==> config.mk <==
export PLATFORM = asap7
export DESIGN_NAME = mem_controller
export DESIGN_NICKNAME = d
export VERILOG_FILES = /design/src/rtl/mem_ctrl_pkg.sv /design/src/rtl/mem_channel.sv /design/src/rtl/mem_controller.sv
export SDC_FILE = /design/constraint.sdc
export NUM_CORES = 1
export LEC_CHECK = 0
export ABC_CLOCK_PERIOD_IN_PS = 310
export CAP_MARGIN = 25
export CELL_PAD_IN_SITES_DETAIL_PLACEMENT = 1
export CELL_PAD_IN_SITES_GLOBAL_PLACEMENT = 1
export CORE_MARGIN = 1
export CORE_UTILIZATION = 47
export CORNER = BC
export CTS_BUF_LIST = BUFx8_ASAP7_75t_R
export DETAILED_ROUTE_END_ITERATION = 16
export DONT_BUFFER_PORTS = 1
export PLACE_DENSITY = 0.87
export SLEW_MARGIN = 20
export SYNTH_ARGS = -nofsm -noshare
export SYNTH_HDL_FRONTEND = slang
export SYNTH_SLANG_ARGS = --single-unit
==> constraint.sdc <==
# times in ps, capacitances in fF
create_clock -name clk -period 310 [get_ports clk]
set_input_delay 31 -clock clk [delete_from_list [all_inputs] [get_ports clk]]
set_output_delay 31 -clock clk [all_outputs]
set_load 1 [all_outputs]
==> src/rtl/mem_ctrl_pkg.sv <==
// Shared types for the LSU-to-memory arbiter and its channels.
// MEM_CONTROLLER_WRITE_EN adds the write states; without it the build is read-only.
package mem_ctrl_pkg;

  localparam int STATE_W = 3;

  typedef enum logic [STATE_W-1:0] {
    CH_IDLE           = 3'd0,
    CH_READ_WAITING   = 3'd1,
    CH_READ_RELAYING  = 3'd2
`ifdef MEM_CONTROLLER_WRITE_EN
    ,
    CH_WRITE_WAITING  = 3'd3,
    CH_WRITE_RELAYING = 3'd4
`endif
  } ch_state_e;

endpackage

==> src/rtl/mem_channel.sv <==
// One memory channel: request FSM, latched request and round-robin pointer.
// MEM_CONTROLLER_WRITE_EN enables the write path; otherwise write outputs are 0.
module mem_channel
  import mem_ctrl_pkg::*;
#(
  parameter int NUM_CONSUMERS = 4,
  parameter int IDX_W         = 2,
  parameter int ADDR_BITS     = 8,
  parameter int DATA_BITS     = 8
) (
  input  logic                 clk,
  input  logic                 reset,
  input  logic                 grant_i,
  input  logic                 grant_write_i,
  input  logic [IDX_W-1:0]     grant_idx_i,
  input  logic [ADDR_BITS-1:0] grant_addr_i,
  input  logic [DATA_BITS-1:0] grant_data_i,
  input  logic                 cons_read_valid_i,
  input  logic                 cons_write_valid_i,
  output logic [STATE_W-1:0]   state_o,
  output logic [IDX_W-1:0]     idx_o,
  output logic [IDX_W-1:0]     ptr_o,
  output logic [DATA_BITS-1:0] data_o,
  output logic                 release_o,
  output logic                 mem_read_valid_o,
  output logic [ADDR_BITS-1:0] mem_read_address_o,
  input  logic                 mem_read_ready_i,
  input  logic [DATA_BITS-1:0] mem_read_data_i,
  output logic                 mem_write_valid_o,
  output logic [ADDR_BITS-1:0] mem_write_address_o,
  output logic [DATA_BITS-1:0] mem_write_data_o,
  input  logic                 mem_write_ready_i
);

  ch_state_e            state_q, state_d;
  logic [IDX_W-1:0]     idx_q, idx_d;
  logic [IDX_W-1:0]     ptr_q, ptr_d;
  logic [ADDR_BITS-1:0] addr_q, addr_d;
  logic [DATA_BITS-1:0] data_q, data_d;

  function automatic logic [IDX_W-1:0] next_idx(
    input logic [IDX_W-1:0] i
  );
    return (i == IDX_W'(NUM_CONSUMERS - 1)) ? '0 : i + 1'b1;
  endfunction

  always_ff @(posedge clk) begin
    if (reset) begin
      state_q <= CH_IDLE;
      idx_q   <= '0;
      ptr_q   <= '0;
      addr_q  <= '0;
      data_q  <= '0;
    end else begin
      state_q <= state_d;
      idx_q   <= idx_d;
      ptr_q   <= ptr_d;
      addr_q  <= addr_d;
      data_q  <= data_d;
    end
  end

  always_comb begin
    state_d   = state_q;
    idx_d     = idx_q;
    ptr_d     = ptr_q;
    addr_d    = addr_q;
    data_d    = data_q;
    release_o = 1'b0;
    unique case (state_q)
      CH_IDLE: begin
        if (grant_i) begin
          idx_d  = grant_idx_i;
          addr_d = grant_addr_i;
          data_d = grant_data_i;
`ifdef MEM_CONTROLLER_WRITE_EN
          state_d = grant_write_i ? CH_WRITE_WAITING
                                  : CH_READ_WAITING;
`else
          state_d = CH_READ_WAITING;
`endif
        end
      end
      CH_READ_WAITING: begin
        if (mem_read_ready_i) begin
          data_d  = mem_read_data_i;
          state_d = CH_READ_RELAYING;
        end
      end
      CH_READ_RELAYING: begin
        if (!cons_read_valid_i) begin
          state_d   = CH_IDLE;
          release_o = 1'b1;
          ptr_d     = next_idx(idx_q);
        end
      end
`ifdef MEM_CONTROLLER_WRITE_EN
      CH_WRITE_WAITING: begin
        if (mem_write_ready_i) state_d = CH_WRITE_RELAYING;
      end
      CH_WRITE_RELAYING: begin
        if (!cons_write_valid_i) begin
          state_d   = CH_IDLE;
          release_o = 1'b1;
          ptr_d     = next_idx(idx_q);
        end
      end
`endif
      default: state_d = CH_IDLE;
    endcase
  end

  assign state_o = state_q;
  assign idx_o   = idx_q;
  assign ptr_o   = ptr_q;
  assign data_o  = data_q;

  assign mem_read_valid_o   = (state_q == CH_READ_WAITING);
  assign mem_read_address_o = mem_read_valid_o ? addr_q : '0;

`ifdef MEM_CONTROLLER_WRITE_EN
  assign mem_write_valid_o   = (state_q == CH_WRITE_WAITING);
  assign mem_write_address_o = mem_write_valid_o ? addr_q : '0;
  assign mem_write_data_o    = mem_write_valid_o ? data_q : '0;
`else
  logic unused_wr;
  assign unused_wr = ^{grant_write_i, cons_write_valid_i,
                       mem_write_ready_i};
  assign mem_write_valid_o   = 1'b0;
  assign mem_write_address_o = '0;
  assign mem_write_data_o    = '0;
`endif

endmodule

==> src/rtl/mem_controller.sv <==
// Arbitrates per-thread LSU requests onto NUM_CHANNELS memory channels.
// MEM_CONTROLLER_WRITE_EN builds the data-memory variant with writes.
module mem_controller
  import mem_ctrl_pkg::*;
#(
  parameter int NUM_CONSUMERS = 4,
  parameter int NUM_CHANNELS  = 1,
  parameter int ADDR_BITS     = 8,
  parameter int DATA_BITS     = 8
) (
  input  logic clk,
  input  logic reset,
  input  logic [NUM_CONSUMERS-1:0]                consumer_read_valid,
  input  logic [NUM_CONSUMERS-1:0][ADDR_BITS-1:0] consumer_read_address,
  output logic [NUM_CONSUMERS-1:0]                consumer_read_ready,
  output logic [NUM_CONSUMERS-1:0][DATA_BITS-1:0] consumer_read_data,
  input  logic [NUM_CONSUMERS-1:0]                consumer_write_valid,
  input  logic [NUM_CONSUMERS-1:0][ADDR_BITS-1:0] consumer_write_address,
  input  logic [NUM_CONSUMERS-1:0][DATA_BITS-1:0] consumer_write_data,
  output logic [NUM_CONSUMERS-1:0]                consumer_write_ready,
  output logic [NUM_CHANNELS-1:0]                 mem_read_valid,
  output logic [NUM_CHANNELS-1:0][ADDR_BITS-1:0]  mem_read_address,
  input  logic [NUM_CHANNELS-1:0]                 mem_read_ready,
  input  logic [NUM_CHANNELS-1:0][DATA_BITS-1:0]  mem_read_data,
  output logic [NUM_CHANNELS-1:0]                 mem_write_valid,
  output logic [NUM_CHANNELS-1:0][ADDR_BITS-1:0]  mem_write_address,
  output logic [NUM_CHANNELS-1:0][DATA_BITS-1:0]  mem_write_data,
  input  logic [NUM_CHANNELS-1:0]                 mem_write_ready
);

  localparam int IDX_W =
    (NUM_CONSUMERS > 1) ? $clog2(NUM_CONSUMERS) : 1;

  logic [STATE_W-1:0]   ch_state [NUM_CHANNELS];
  logic [NUM_CHANNELS-1:0][IDX_W-1:0]     ch_idx;
  logic [NUM_CHANNELS-1:0][IDX_W-1:0]     ch_ptr;
  logic [NUM_CHANNELS-1:0][DATA_BITS-1:0] ch_data;
  logic [NUM_CHANNELS-1:0]                ch_release;
  logic [NUM_CHANNELS-1:0]                ch_rd_valid;
  logic [NUM_CHANNELS-1:0]                ch_wr_valid;

  logic [NUM_CHANNELS-1:0]                grant_v;
  logic [NUM_CHANNELS-1:0]                grant_wr;
  logic [NUM_CHANNELS-1:0][IDX_W-1:0]     grant_idx;
  logic [NUM_CHANNELS-1:0][ADDR_BITS-1:0] grant_addr;
  logic [NUM_CHANNELS-1:0][DATA_BITS-1:0] grant_data;

  logic [NUM_CONSUMERS-1:0] busy_q, busy_d;
  logic [NUM_CONSUMERS-1:0] claim;
  logic [NUM_CONSUMERS-1:0] pending;
  int                       sel_j;

`ifdef MEM_CONTROLLER_WRITE_EN
  assign pending = consumer_read_valid | consumer_write_valid;
`else
  logic unused_wr;
  assign unused_wr = ^{consumer_write_valid, consumer_write_address,
                       consumer_write_data};
  assign pending = consumer_read_valid;
`endif

  always_ff @(posedge clk) begin
    if (reset) busy_q <= '0;
    else       busy_q <= busy_d;
  end

  // Lower channels claim first; claims accumulate so no consumer
  // can be granted to two channels in the same cycle.
  always_comb begin
    claim      = busy_q;
    sel_j      = 0;
    grant_v    = '0;
    grant_wr   = '0;
    grant_idx  = '0;
    grant_addr = '0;
    grant_data = '0;
    for (int c = 0; c < NUM_CHANNELS; c++) begin
      if (ch_state[c] == CH_IDLE) begin
        for (int k = 0; k < NUM_CONSUMERS; k++) begin
          sel_j = (int'(ch_ptr[c]) + k) % NUM_CONSUMERS;
          if (!grant_v[c] && pending[sel_j] && !claim[sel_j]) begin
            grant_v[c]    = 1'b1;
            claim[sel_j]  = 1'b1;
            grant_idx[c]  = IDX_W'(sel_j);
`ifdef MEM_CONTROLLER_WRITE_EN
            grant_wr[c]   = !consumer_read_valid[sel_j];
            grant_addr[c] = consumer_read_valid[sel_j]
                          ? consumer_read_address[sel_j]
                          : consumer_write_address[sel_j];
            grant_data[c] = consumer_write_data[sel_j];
`else
            grant_addr[c] = consumer_read_address[sel_j];
`endif
          end
        end
      end
    end
  end

  always_comb begin
    busy_d = busy_q;
    for (int c = 0; c < NUM_CHANNELS; c++) begin
      if (ch_release[c]) busy_d[ch_idx[c]] = 1'b0;
    end
    for (int c = 0; c < NUM_CHANNELS; c++) begin
      if (grant_v[c]) busy_d[grant_idx[c]] = 1'b1;
    end
  end

  always_comb begin
    consumer_read_ready  = '0;
    consumer_read_data   = '0;
    consumer_write_ready = '0;
    for (int c = 0; c < NUM_CHANNELS; c++) begin
      if (ch_state[c] == CH_READ_RELAYING) begin
        consumer_read_ready[ch_idx[c]] = 1'b1;
        consumer_read_data[ch_idx[c]]  = ch_data[c];
      end
`ifdef MEM_CONTROLLER_WRITE_EN
      if (ch_state[c] == CH_WRITE_RELAYING) begin
        consumer_write_ready[ch_idx[c]] = 1'b1;
      end
`endif
    end
  end

  for (genvar c = 0; c < NUM_CHANNELS; c++) begin : g_ch
    assign ch_rd_valid[c] = consumer_read_valid[ch_idx[c]];
`ifdef MEM_CONTROLLER_WRITE_EN
    assign ch_wr_valid[c] = consumer_write_valid[ch_idx[c]];
`else
    assign ch_wr_valid[c] = 1'b0;
`endif

    mem_channel #(
      .NUM_CONSUMERS(NUM_CONSUMERS),
      .IDX_W        (IDX_W),
      .ADDR_BITS    (ADDR_BITS),
      .DATA_BITS    (DATA_BITS)
    ) u_ch (
      .clk                (clk),
      .reset              (reset),
      .grant_i            (grant_v[c]),
      .grant_write_i      (grant_wr[c]),
      .grant_idx_i        (grant_idx[c]),
      .grant_addr_i       (grant_addr[c]),
      .grant_data_i       (grant_data[c]),
      .cons_read_valid_i  (ch_rd_valid[c]),
      .cons_write_valid_i (ch_wr_valid[c]),
      .state_o            (ch_state[c]),
      .idx_o              (ch_idx[c]),
      .ptr_o              (ch_ptr[c]),
      .data_o             (ch_data[c]),
      .release_o          (ch_release[c]),
      .mem_read_valid_o   (mem_read_valid[c]),
      .mem_read_address_o (mem_read_address[c]),
      .mem_read_ready_i   (mem_read_ready[c]),
      .mem_read_data_i    (mem_read_data[c]),
      .mem_write_valid_o  (mem_write_valid[c]),
      .mem_write_address_o(mem_write_address[c]),
      .mem_write_data_o   (mem_write_data[c]),
      .mem_write_ready_i  (mem_write_ready[c])
    );
  end

endmodule

Yosys cells after proc, flatten, opt, wreduce, memory -nomap -nowiden
Index checks and enable logic that the tools add are counted.

Add/sub/neg operators: 4. Order comparisons: 11. Equal/unequal tests: 6. Muxes and demuxes: 86. Bitwise logic cells: 11. Reductions and logical operators: 28.

Operator list (count): two-way mux 8 bit (16); binary-select mux 8 bit (select 2 bit) (4); two-way mux 4 bit (9); bitwise AND 32 bit (1); two-way mux 32 bit (1); two-way mux 1 bit (30); binary-select mux 1 bit (select 2 bit) (9); demux 8 bit (select 2 bit) (1); OR 4 bit (4); one-hot mux 8 bit (2 select lines) (1); logical AND 1 bit (12); less-than comparator 3 x 4 -> 1 bit, second input constant (3); two-way mux 2 bit (6); demux 1 bit (select 2 bit) (5); less-than comparator 2 x 3 -> 1 bit, second input constant (3); two-way mux 3 bit (3); one-hot mux 3 bit (3 select lines) (1); zero test 1 bit (7); greater-or-equal comparator 2 x 1 -> 1 bit, second input constant (3); greater-or-equal comparator 3 x 1 -> 1 bit, second input constant (2); AND reduction 3 bit (2); OR reduction 2 bit (3); adder 2 x 1 -> 2 bit, second input constant (2); adder 2 bit, second input constant (2); 12 further kinds (16).

Flip-flop bits (word level): 27. Input port bits: 116. Output and inout bits: 66. Logic and storage cells: 152.

Depth between registers and ports, before layout
Gate-level depths: netlist of run 1.

Depth in word-level cells: 34. Depth in mapped cells: 9. Mapped depth without buffers: 6.

Cells and area by module
A second synthesis of run 1 with hierarchy kept.

Cell total of the unflattened synthesis: 459. Area total of the unflattened synthesis: 47.808 sq um.

Modules (own cells, without submodules): mem_controller (instances 1, cells each 333, area each 31.376 sq um, sequential area each 1.166 sq um); mem_channel (instances 1, cells each 126, area each 16.432 sq um, sequential area each 6.415 sq um).

Worst setup path before layout of run 1
Ideal clock, no wire load.

Path kind: register to register. Start: register g_ch[0].u_ch.ptr_q[0]. End: register g_ch[0].u_ch.addr_q[7]. Setup time: 10.2 ps. Arrival: 217.1 ps. Required time: 299.8 ps. Setup slack: 82.7 ps. Stages on the path, launching flop included: 9. Path buffers: 3. Period minus slack after synthesis: 227.3 ps. Cell sequence: DFFHQNx1 BUFx12f BUFx12f OA211x2 OA211x2 BUFx6f OA211x2 OR5x1 OA211x2.

Cells in the longest elaborated chain, start to end: 29. Elaborated cells between the ends (all ways): 92. Classes of those cells: 3 x add/sub; 6 x order compare; 58 x mux; 5 x bitwise; 20 x reduce/logical.

Ends and longest elaborated chain: start, declared (line mem_channel.sv:37) `logic [IDX_W-1:0] ptr_q, ptr_d;`; start signal, assigned (line mem_channel.sv:57) `ptr_q <= ptr_d;`; less-than comparator 2 x 3 -> 1 bit (implied by the code) or greater-or-equal comparator 2 x 1 -> 1 bit (tied branches) (line mem_controller.sv:83) `claim[sel_j] = 1'b1;`; logical AND 1 bit (implied by the code) (line mem_controller.sv:83); two-way mux 1 bit (implied by the code) (line mem_controller.sv:83); demux 1 bit (select 2 bit) (line mem_controller.sv:83); OR 4 bit (no source line); two-way mux 4 bit (line mem_controller.sv:81) `if (!grant_v[c] && pending[sel_j] && !claim[sel_j]) begin`; two-way mux 4 bit (line mem_controller.sv:78) `if (ch_state[c] == CH_IDLE) begin`; binary-select mux 1 bit (select 2 bit) (line mem_controller.sv:81); [12 not listed]; two-way mux 4 bit (line mem_controller.sv:78); binary-select mux 1 bit (select 2 bit) (line mem_controller.sv:81); two-way mux 1 bit (implied by the code) (2 in series) (line mem_controller.sv:81); zero test 1 bit (line mem_controller.sv:81); logical AND 1 bit (line mem_controller.sv:81); two-way mux 1 bit (line mem_controller.sv:81); two-way mux 1 bit (line mem_controller.sv:78); AND reduction 2 bit (no source line); end signal, assigned (line mem_channel.sv:58) `addr_q <= addr_d;`; end, declared (line mem_channel.sv:38) `logic [ADDR_BITS-1:0] addr_q, addr_d;`.

Several ways; a longest one is shown, not always the timed one. The select of a mux whose other input is x is not followed. A chain may end at the register's enable or synchronous reset.

Final worst setup path of run 1
Start: register g_ch[0].u_ch.ptr_q[0]. End: register g_ch[0].u_ch.addr_q[2].

The elaborated chain is that of the path after synthesis.

==> impl_metrics.toml, run 1 <==
[outcome]
outcome = "completed"

[worst_setup_path]
reg2regPathDepth = 7
cp_cell_sequence = "NAND3x1 -> OAI21x1 -> OR4x1 -> BUFx3 -> AOI22x1 -> OR5x1 -> OA211x2"
crit_required_ps = 338
crit-reg2reg-launch = "g_ch[0].u_ch.ptr_o[0]$_SDFFE_PP0P_"
crit_start = "g_ch[0].u_ch.ptr_o[0]$_SDFFE_PP0P_"
crit_type = "reg -> reg"
cp_slowest_cell = "DFFHQNx1"
cp-end-kind = "flip-flop"
arrival_ps = 303
cpPeakStageDelay_ps = 66
path_max_fanout = 13
critPathLaunchType = "flip-flop"

[layout]
nets = 514
fillerInstances = 693
drive_above_1_share_pct = 34.0
insertedDiodeCount = 0
syn2layout_area_growth_pct = 0.815

[route]
drt_first_pass_iters = 3
routed_wirelength_um = 1070
drt_iter0_drc = 108
vias = 3533
drc = 0
vias_per_cell = 7.57
postRouteAntennaNets = 0
wl_per_cell_um = 2.29

[clock_tree]
postCtsSetupRepairBufs = 0
clockRootBuffer = "BUFx8"
clock_sinks = 26
tritoncts.num_buffers = 3
post_cts_resized = 0
clock_latency_ps = 35
cts_tree = "done"
cts_max_level = 1
cts_buffer_depth = 2
path_clk_slew_ps = 14

[sta]
rsz0062_at_grt = "no"
worst_slack_ps = 35.2
finalSetupTns_ps = 0
fmax_mhz = 3640
skew_ps = 1.83
worst_pin_slew_ps = 109
slew_headroom_pct = 66.0
hold_viol = 0
finalCriticalPeriod_ps = 275
slew_viol_final = 0
fin_crit_sh_pct = 88.6
report.final.setup_viol = 0

[placement]
port_buffers = 0
place_ws_ps = 36.7
hpwl_um = 835
gp_congestion = 0.523

[yosys]
synthXorXnorAreaFrac_pct = 0.359
yosysWarnings = 1
ys.flop_type = "DFFHQNx1"
netlist_area_um2 = 44.7
yosysSeqAreaShare_pct = 17.0
postSynthCellCount = 410
ys_ff_latch = 26
ys_types = 32
synth_comb_area_leader = "simple AND/OR/NAND/NOR gates"
async_reset_ff_share_pct = 0
synth_fa_ha_area_share_pct = 0
synth.avg_cell_area_um2 = 0.109
yosys.area_share.simple_pct = 37.6
synth_compound_area_share_pct = 32.4

[floorplan]
die_h_um = 11.8
num_rows = 35
die-area_um2 = 138
initial_core_util_pct = 48.7
core_area_um2 = 91.9
die_w_um = 11.8
boundaryPins = 182

[power_and_ir_drop]
power_switching_mw = 0.213
vdd_drop_max_mv = 4.21
seq_power_share_pct = 33.8
p_int_mw = 0.345
p_leak_nw = 27.8
power.density_mw_per_mm2 = 12400
combPwrFrac_pct = 50.5
sw_frac_of_total_pct = 38.2
clkPwrFrac_pct = 15.7

[worst_hold_path]
holdCritPathClass = "in -> reg"
hold_depth = 3
min-delay-start = "mem_read_data[7]"

[grt]
grt_pass1_wl_um = 1680
gr-total-overflow = 0
grt_max_degree = 37
grt_usage_pct = 9.16
grt_pass1_vias = 3397

[flow_run]
cap_viol_max_count = 0
[sequential cells by signal, summed over array words and instances, names as in the netlist]
name and cells:
busy_q 4, g_ch.u_ch.addr_q 8, g_ch.u_ch.data_o 8, g_ch.u_ch.idx_o 2, g_ch.u_ch.ptr_o 2, g_ch.u_ch.state_o 2
[logic make-up after synthesis]
group,after synthesis
xor+xnor,1
other cells,1
simple gates,182
compound gates,121
flops,26
buf+inv,79
[cells in the mapped netlist (all sizes together), types with 8 or more instances]
cell	instances	area [µm²]
INV	25	1.12
AOI21	8	0.933
OR2	18	1.57
BUF	54	4.51
NAND2	39	3.41
OR5	8	0.933
AND3	12	1.05
DFFHQN	26	7.58
OR3	12	1.05
AND5	9	1.05
OA211	22	2.57
AO32	8	0.933
OA21	14	1.43
AO211	9	2.10
NOR2	34	2.97
AND2	43	3.76
AO21	39	3.41
AOI22	8	1.17
[layout make-up]
| class | count | area [µm²] | area share [%] |
|---|---|---|---|
| Sequential cell | 26 | 7.58 | 16.8 |
| Inverter | 25 | 1.12 | 2.49 |
| Clock buffer | 3 | 0.525 | 1.16 |
| Timing Repair Buffer | 17 | 1.36 | 3.01 |
| Tie cell | 21 | 0.919 | 2.04 |
| Clock inverter | 1 | 0.0729 | 0.162 |
| Multi-Input combinational cell | 304 | 31.5 | 69.8 |
| Tap cell | 70 | 2.04 | 4.53 |
[final timing paths]
kind,slack [ps],to
hold reg to reg,52,g_ch[0].u_ch.addr_q[0]$_SDFFE_PP0P_
setup reg to reg,35,g_ch[0].u_ch.addr_q[2]$_SDFFE_PP0P_
setup / recovery,35,g_ch[0].u_ch.addr_q[2]$_SDFFE_PP0P_
hold / removal,10,g_ch[0].u_ch.data_o[7]$_SDFFE_PP0P_
[stage by stage]
stage	instance area (µm²)	total power [mW]	hold WS [ps]	utilization, %	cells
after floorplan	45.6	0.460	36.2	-	430
after global placement	43.8	0.464	26.9	47.7	454
after detailed placement	43.8	0.469	27.0	47.7	454
after CTS	45.1	0.557	10.5	49.1	467
after global routing	45.1	0.577	10.3	49.1	467
final	45.1	0.558	10.4	49.1	467
[power by group through the flow]
stage / clock network (mW) / logic (mW) / registers [mW]
after floorplan: 0 / 0.275 / 0.186
after global placement: 0 / 0.271 / 0.192
after detailed placement: 0 / 0.276 / 0.193
after CTS: 0.0882 / 0.280 / 0.189
after global routing: 0.0924 / 0.295 / 0.190
final: 0.0876 / 0.282 / 0.189
[worst max-delay path, delay by kind of cell, from the launching register on]
kind | cells | cell delay [ps]
buffers and inverters | 1 | 27
AO/OA/AOI/OAI | 3 | 65
AND/OR/NAND/NOR | 3 | 104
flip-flops | 1 | 66
[what timing repair did]
action,4_1_cts,5_1_grt
hold buffers,9,0
setup endpoints to repair,0,0
endpoints found under the hold margin,9,0
[metal layers]
layer  GRT usage [%]  wire length, µm  vias to the layer above
M6                 0                0                        0
M7                 0                0                        -
M5              2.30               37                        0
M4              3.27              145                       40
M3              18.3              493                      247
M2              20.7              395                     1869
M1                 -                -                     1377
[cell usage in the layout (no fill, tap or decap), drive strengths merged, types with 9 or more instances in the layout]
cell type / n
AND2: 43
NAND2: 39
AO21: 39
NOR2: 34
DFFHQN: 26
INV: 26
OA211: 22
TIELO: 21
BUF: 20
OR2: 18
OA21: 14
OR3: 12
AND3: 12
AND5: 9
AO211: 9
Power figures use the tool's default switching activity.
==> run 2: changes to the inputs <==
- ABC_AREA: unset -> 1
==> run 2 against run 1 <==
Combinational power grew 52%. Via count grew 14%. Utilization shrank 0.81 points. Critical path depth grew 3. Highest routed layer unchanged. Final area grew 21%. Critical path type unchanged.
==> impl_metrics.toml, run 2 <==
[route]
drc = 0
postRouteAntennaNets = 0
drt_first_pass_iters = 4
vias = 4036
wl_per_cell_um = 2.11
drt_iter0_drc = 58
routed_wirelength_um = 1220
vias_per_cell = 7.01

[floorplan]
num_rows = 39
initial_core_util_pct = 48.1
die-area_um2 = 162
die_h_um = 12.7
die_w_um = 12.7
core_area_um2 = 113
boundaryPins = 182

[sta]
report.final.setup_viol = 0
hold_viol = 0
fmax_mhz = 3300
slew_viol_final = 0
skew_ps = 1.32
slew_headroom_pct = 67.8
finalCriticalPeriod_ps = 303
rsz0062_at_grt = "no"
fin_crit_sh_pct = 97.8
finalSetupTns_ps = 0
worst_pin_slew_ps = 103

[clock_tree]
post_cts_resized = 0
cts_max_level = 1
tritoncts.num_buffers = 3
cts_buffer_depth = 2
cts_hold_buf = 1
clock_sinks = 26
postCtsSetupRepairBufs = 0
clock_latency_ps = 35
cts_tree = "done"
path_clk_slew_ps = 13
clockRootBuffer = "BUFx8"

[outcome]
outcome = "completed"

[grt]
grt_pass1_vias = 4043
grt_pass1_wl_um = 1950
grt_usage_pct = 8.95
grt_max_degree = 56
gr-total-overflow = 0

[worst_setup_path]
crit_required_ps = 338
crit_type = "reg -> reg"
arrival_ps = 331
critPathLaunchType = "flip-flop"
path_max_fanout = 30
cp-end-kind = "flip-flop"

[power_and_ir_drop]
seq_power_share_pct = 28.0
sw_frac_of_total_pct = 46.6
clkPwrFrac_pct = 11.5
vdd_drop_max_mv = 6.31
power_switching_mw = 0.331
power.density_mw_per_mm2 = 13100
p_leak_nw = 34.0
combPwrFrac_pct = 60.5
p_int_mw = 0.379

[placement]
hpwl_um = 996
gp_congestion = 0.533
port_buffers = 0
place_inst = 572

[yosys]
synthMostInstantiatedCell = "NOR2x1"
async_reset_ff_share_pct = 0
synthTopCellsByCount = "NOR2x1 (80), AND2x2 (65), AOI21x1 (45)"
ys.flop_type = "DFFHQNx1"
yosysTopAreaCell = "DFFHQNx1"
netlist_area_um2 = 54.1
yosysWarnings = 1
synth.avg_cell_area_um2 = 0.105
synth.top_cells.by_area = "DFFHQNx1 (14%), NOR2x1 (13%), AND2x2 (11%)"
ys_ff_latch = 26
yosysSeqAreaShare_pct = 14.0
ys_types = 33
synthDominantCellAreaShare_pct = 14.0
postSynthCellCount = 518

[layout]
layout_commonest_cell = "NOR2x1"
instances_no_fill = 576
drive_above_1_share_pct = 25.5
nets = 616
fillerInstances = 848
layout_common_cells = "NOR2x1 (80), AND2x2 (65), AOI21x1 (45)"
syn2layout_area_growth_pct = 0.376
insertedDiodeCount = 0

[flow_run]
cap_viol_max_count = 0

[worst_hold_path]
holdCritPathClass = "in -> reg"
run 2: cell count changes in the layout (fill, tap and decap cells not counted), sizes merged, moves of 11 or more:
cell / delta
OA211: -13
OR2: -18
INV: +16
NOR2: +51
AOI21: +37
OAI21: +16
AND2: +22
OR3: -11
AND3: +22
run 2: worst max-delay path, stage by stage, from the launching register on:
cell	delay [ps]
DFFHQNx1	71
INVx4	42
OAI21x1	24
NAND2x1	17
NAND2x1	22
NAND3x2	30
OAI21x1	12
BUFx6f	25
INVx2	12
AO21x1	13
AND2x2	14
run 2: cell families after synthesis:
group           count (synthesis)  share of synthesized area (%)
compound gates                137                           27.7
xor+xnor                        2                          0.619
flops                          26                           14.0
buf+inv                        98                           12.4
simple gates                  254                           45.1
other cells                     1                         0.0808
run 2: power groups by stage:
stage	clock (mW)	sequential, mW	combinational (mW)
global placement	0	0.202	0.419
finish	0.0817	0.199	0.429
detailed placement	0	0.203	0.429
CTS	0.0821	0.199	0.431
floorplan	0	0.193	0.415
global route	0.0856	0.201	0.451
run 2: layout make-up:
class	count	area, µm²	area share, %
inverters	42	1.95	3.60
flip-flops and latches	26	7.58	14.0
tie cells	21	0.919	1.69
clock buffers	3	0.525	0.966
multi-input cells	393	39.8	73.2
well taps	78	2.27	4.19
repair buffers	13	1.30	2.39
run 2: final timing paths:
path | depth (start not counted) | slack [ps] | to | startpoint
hold / removal | 2 | 1 | g_ch[0].u_ch.addr_q[6]$_SDFFE_PP0P_ | reset
setup / recovery | 10 | 7 | g_ch[0].u_ch.state_o[0]$_SDFFE_PP0P_ | g_ch[0].u_ch.ptr_o[1]$_SDFFE_PP0P_
setup reg to reg | 10 | 7 | g_ch[0].u_ch.state_o[0]$_SDFFE_PP0P_ | g_ch[0].u_ch.ptr_o[1]$_SDFFE_PP0P_
hold reg to reg | 2 | 46 | g_ch[0].u_ch.addr_q[6]$_SDFFE_PP0P_ | g_ch[0].u_ch.addr_q[6]$_SDFFE_PP0P_
run 2: per-layer routing:
| metal | global-route usage [%] | wire (µm) |
|---|---|---|
| M4 | 3.37 | 134 |
| M3 | 18.5 | 582 |
| M2 | 20.2 | 467 |
| M7 | 0 | 0 |
| M5 | 1.31 | 33 |
| M6 | 0 | 0 |
run 2: through the flow:
stage	util [%]	hold slack (ps)	worst slack [ps]	power, mW	cell area, µm²
finish	48.3	1.12	6.69	0.709	54.3
global route	48.3	0.100	4.72	0.737	54.3
CTS	48.3	0.739	17.8	0.711	54.3
detailed placement	47.7	28.6	15.3	0.631	53.7
global placement	47.7	28.3	15.0	0.622	53.7
floorplan	-	35.8	70.5	0.608	55.0
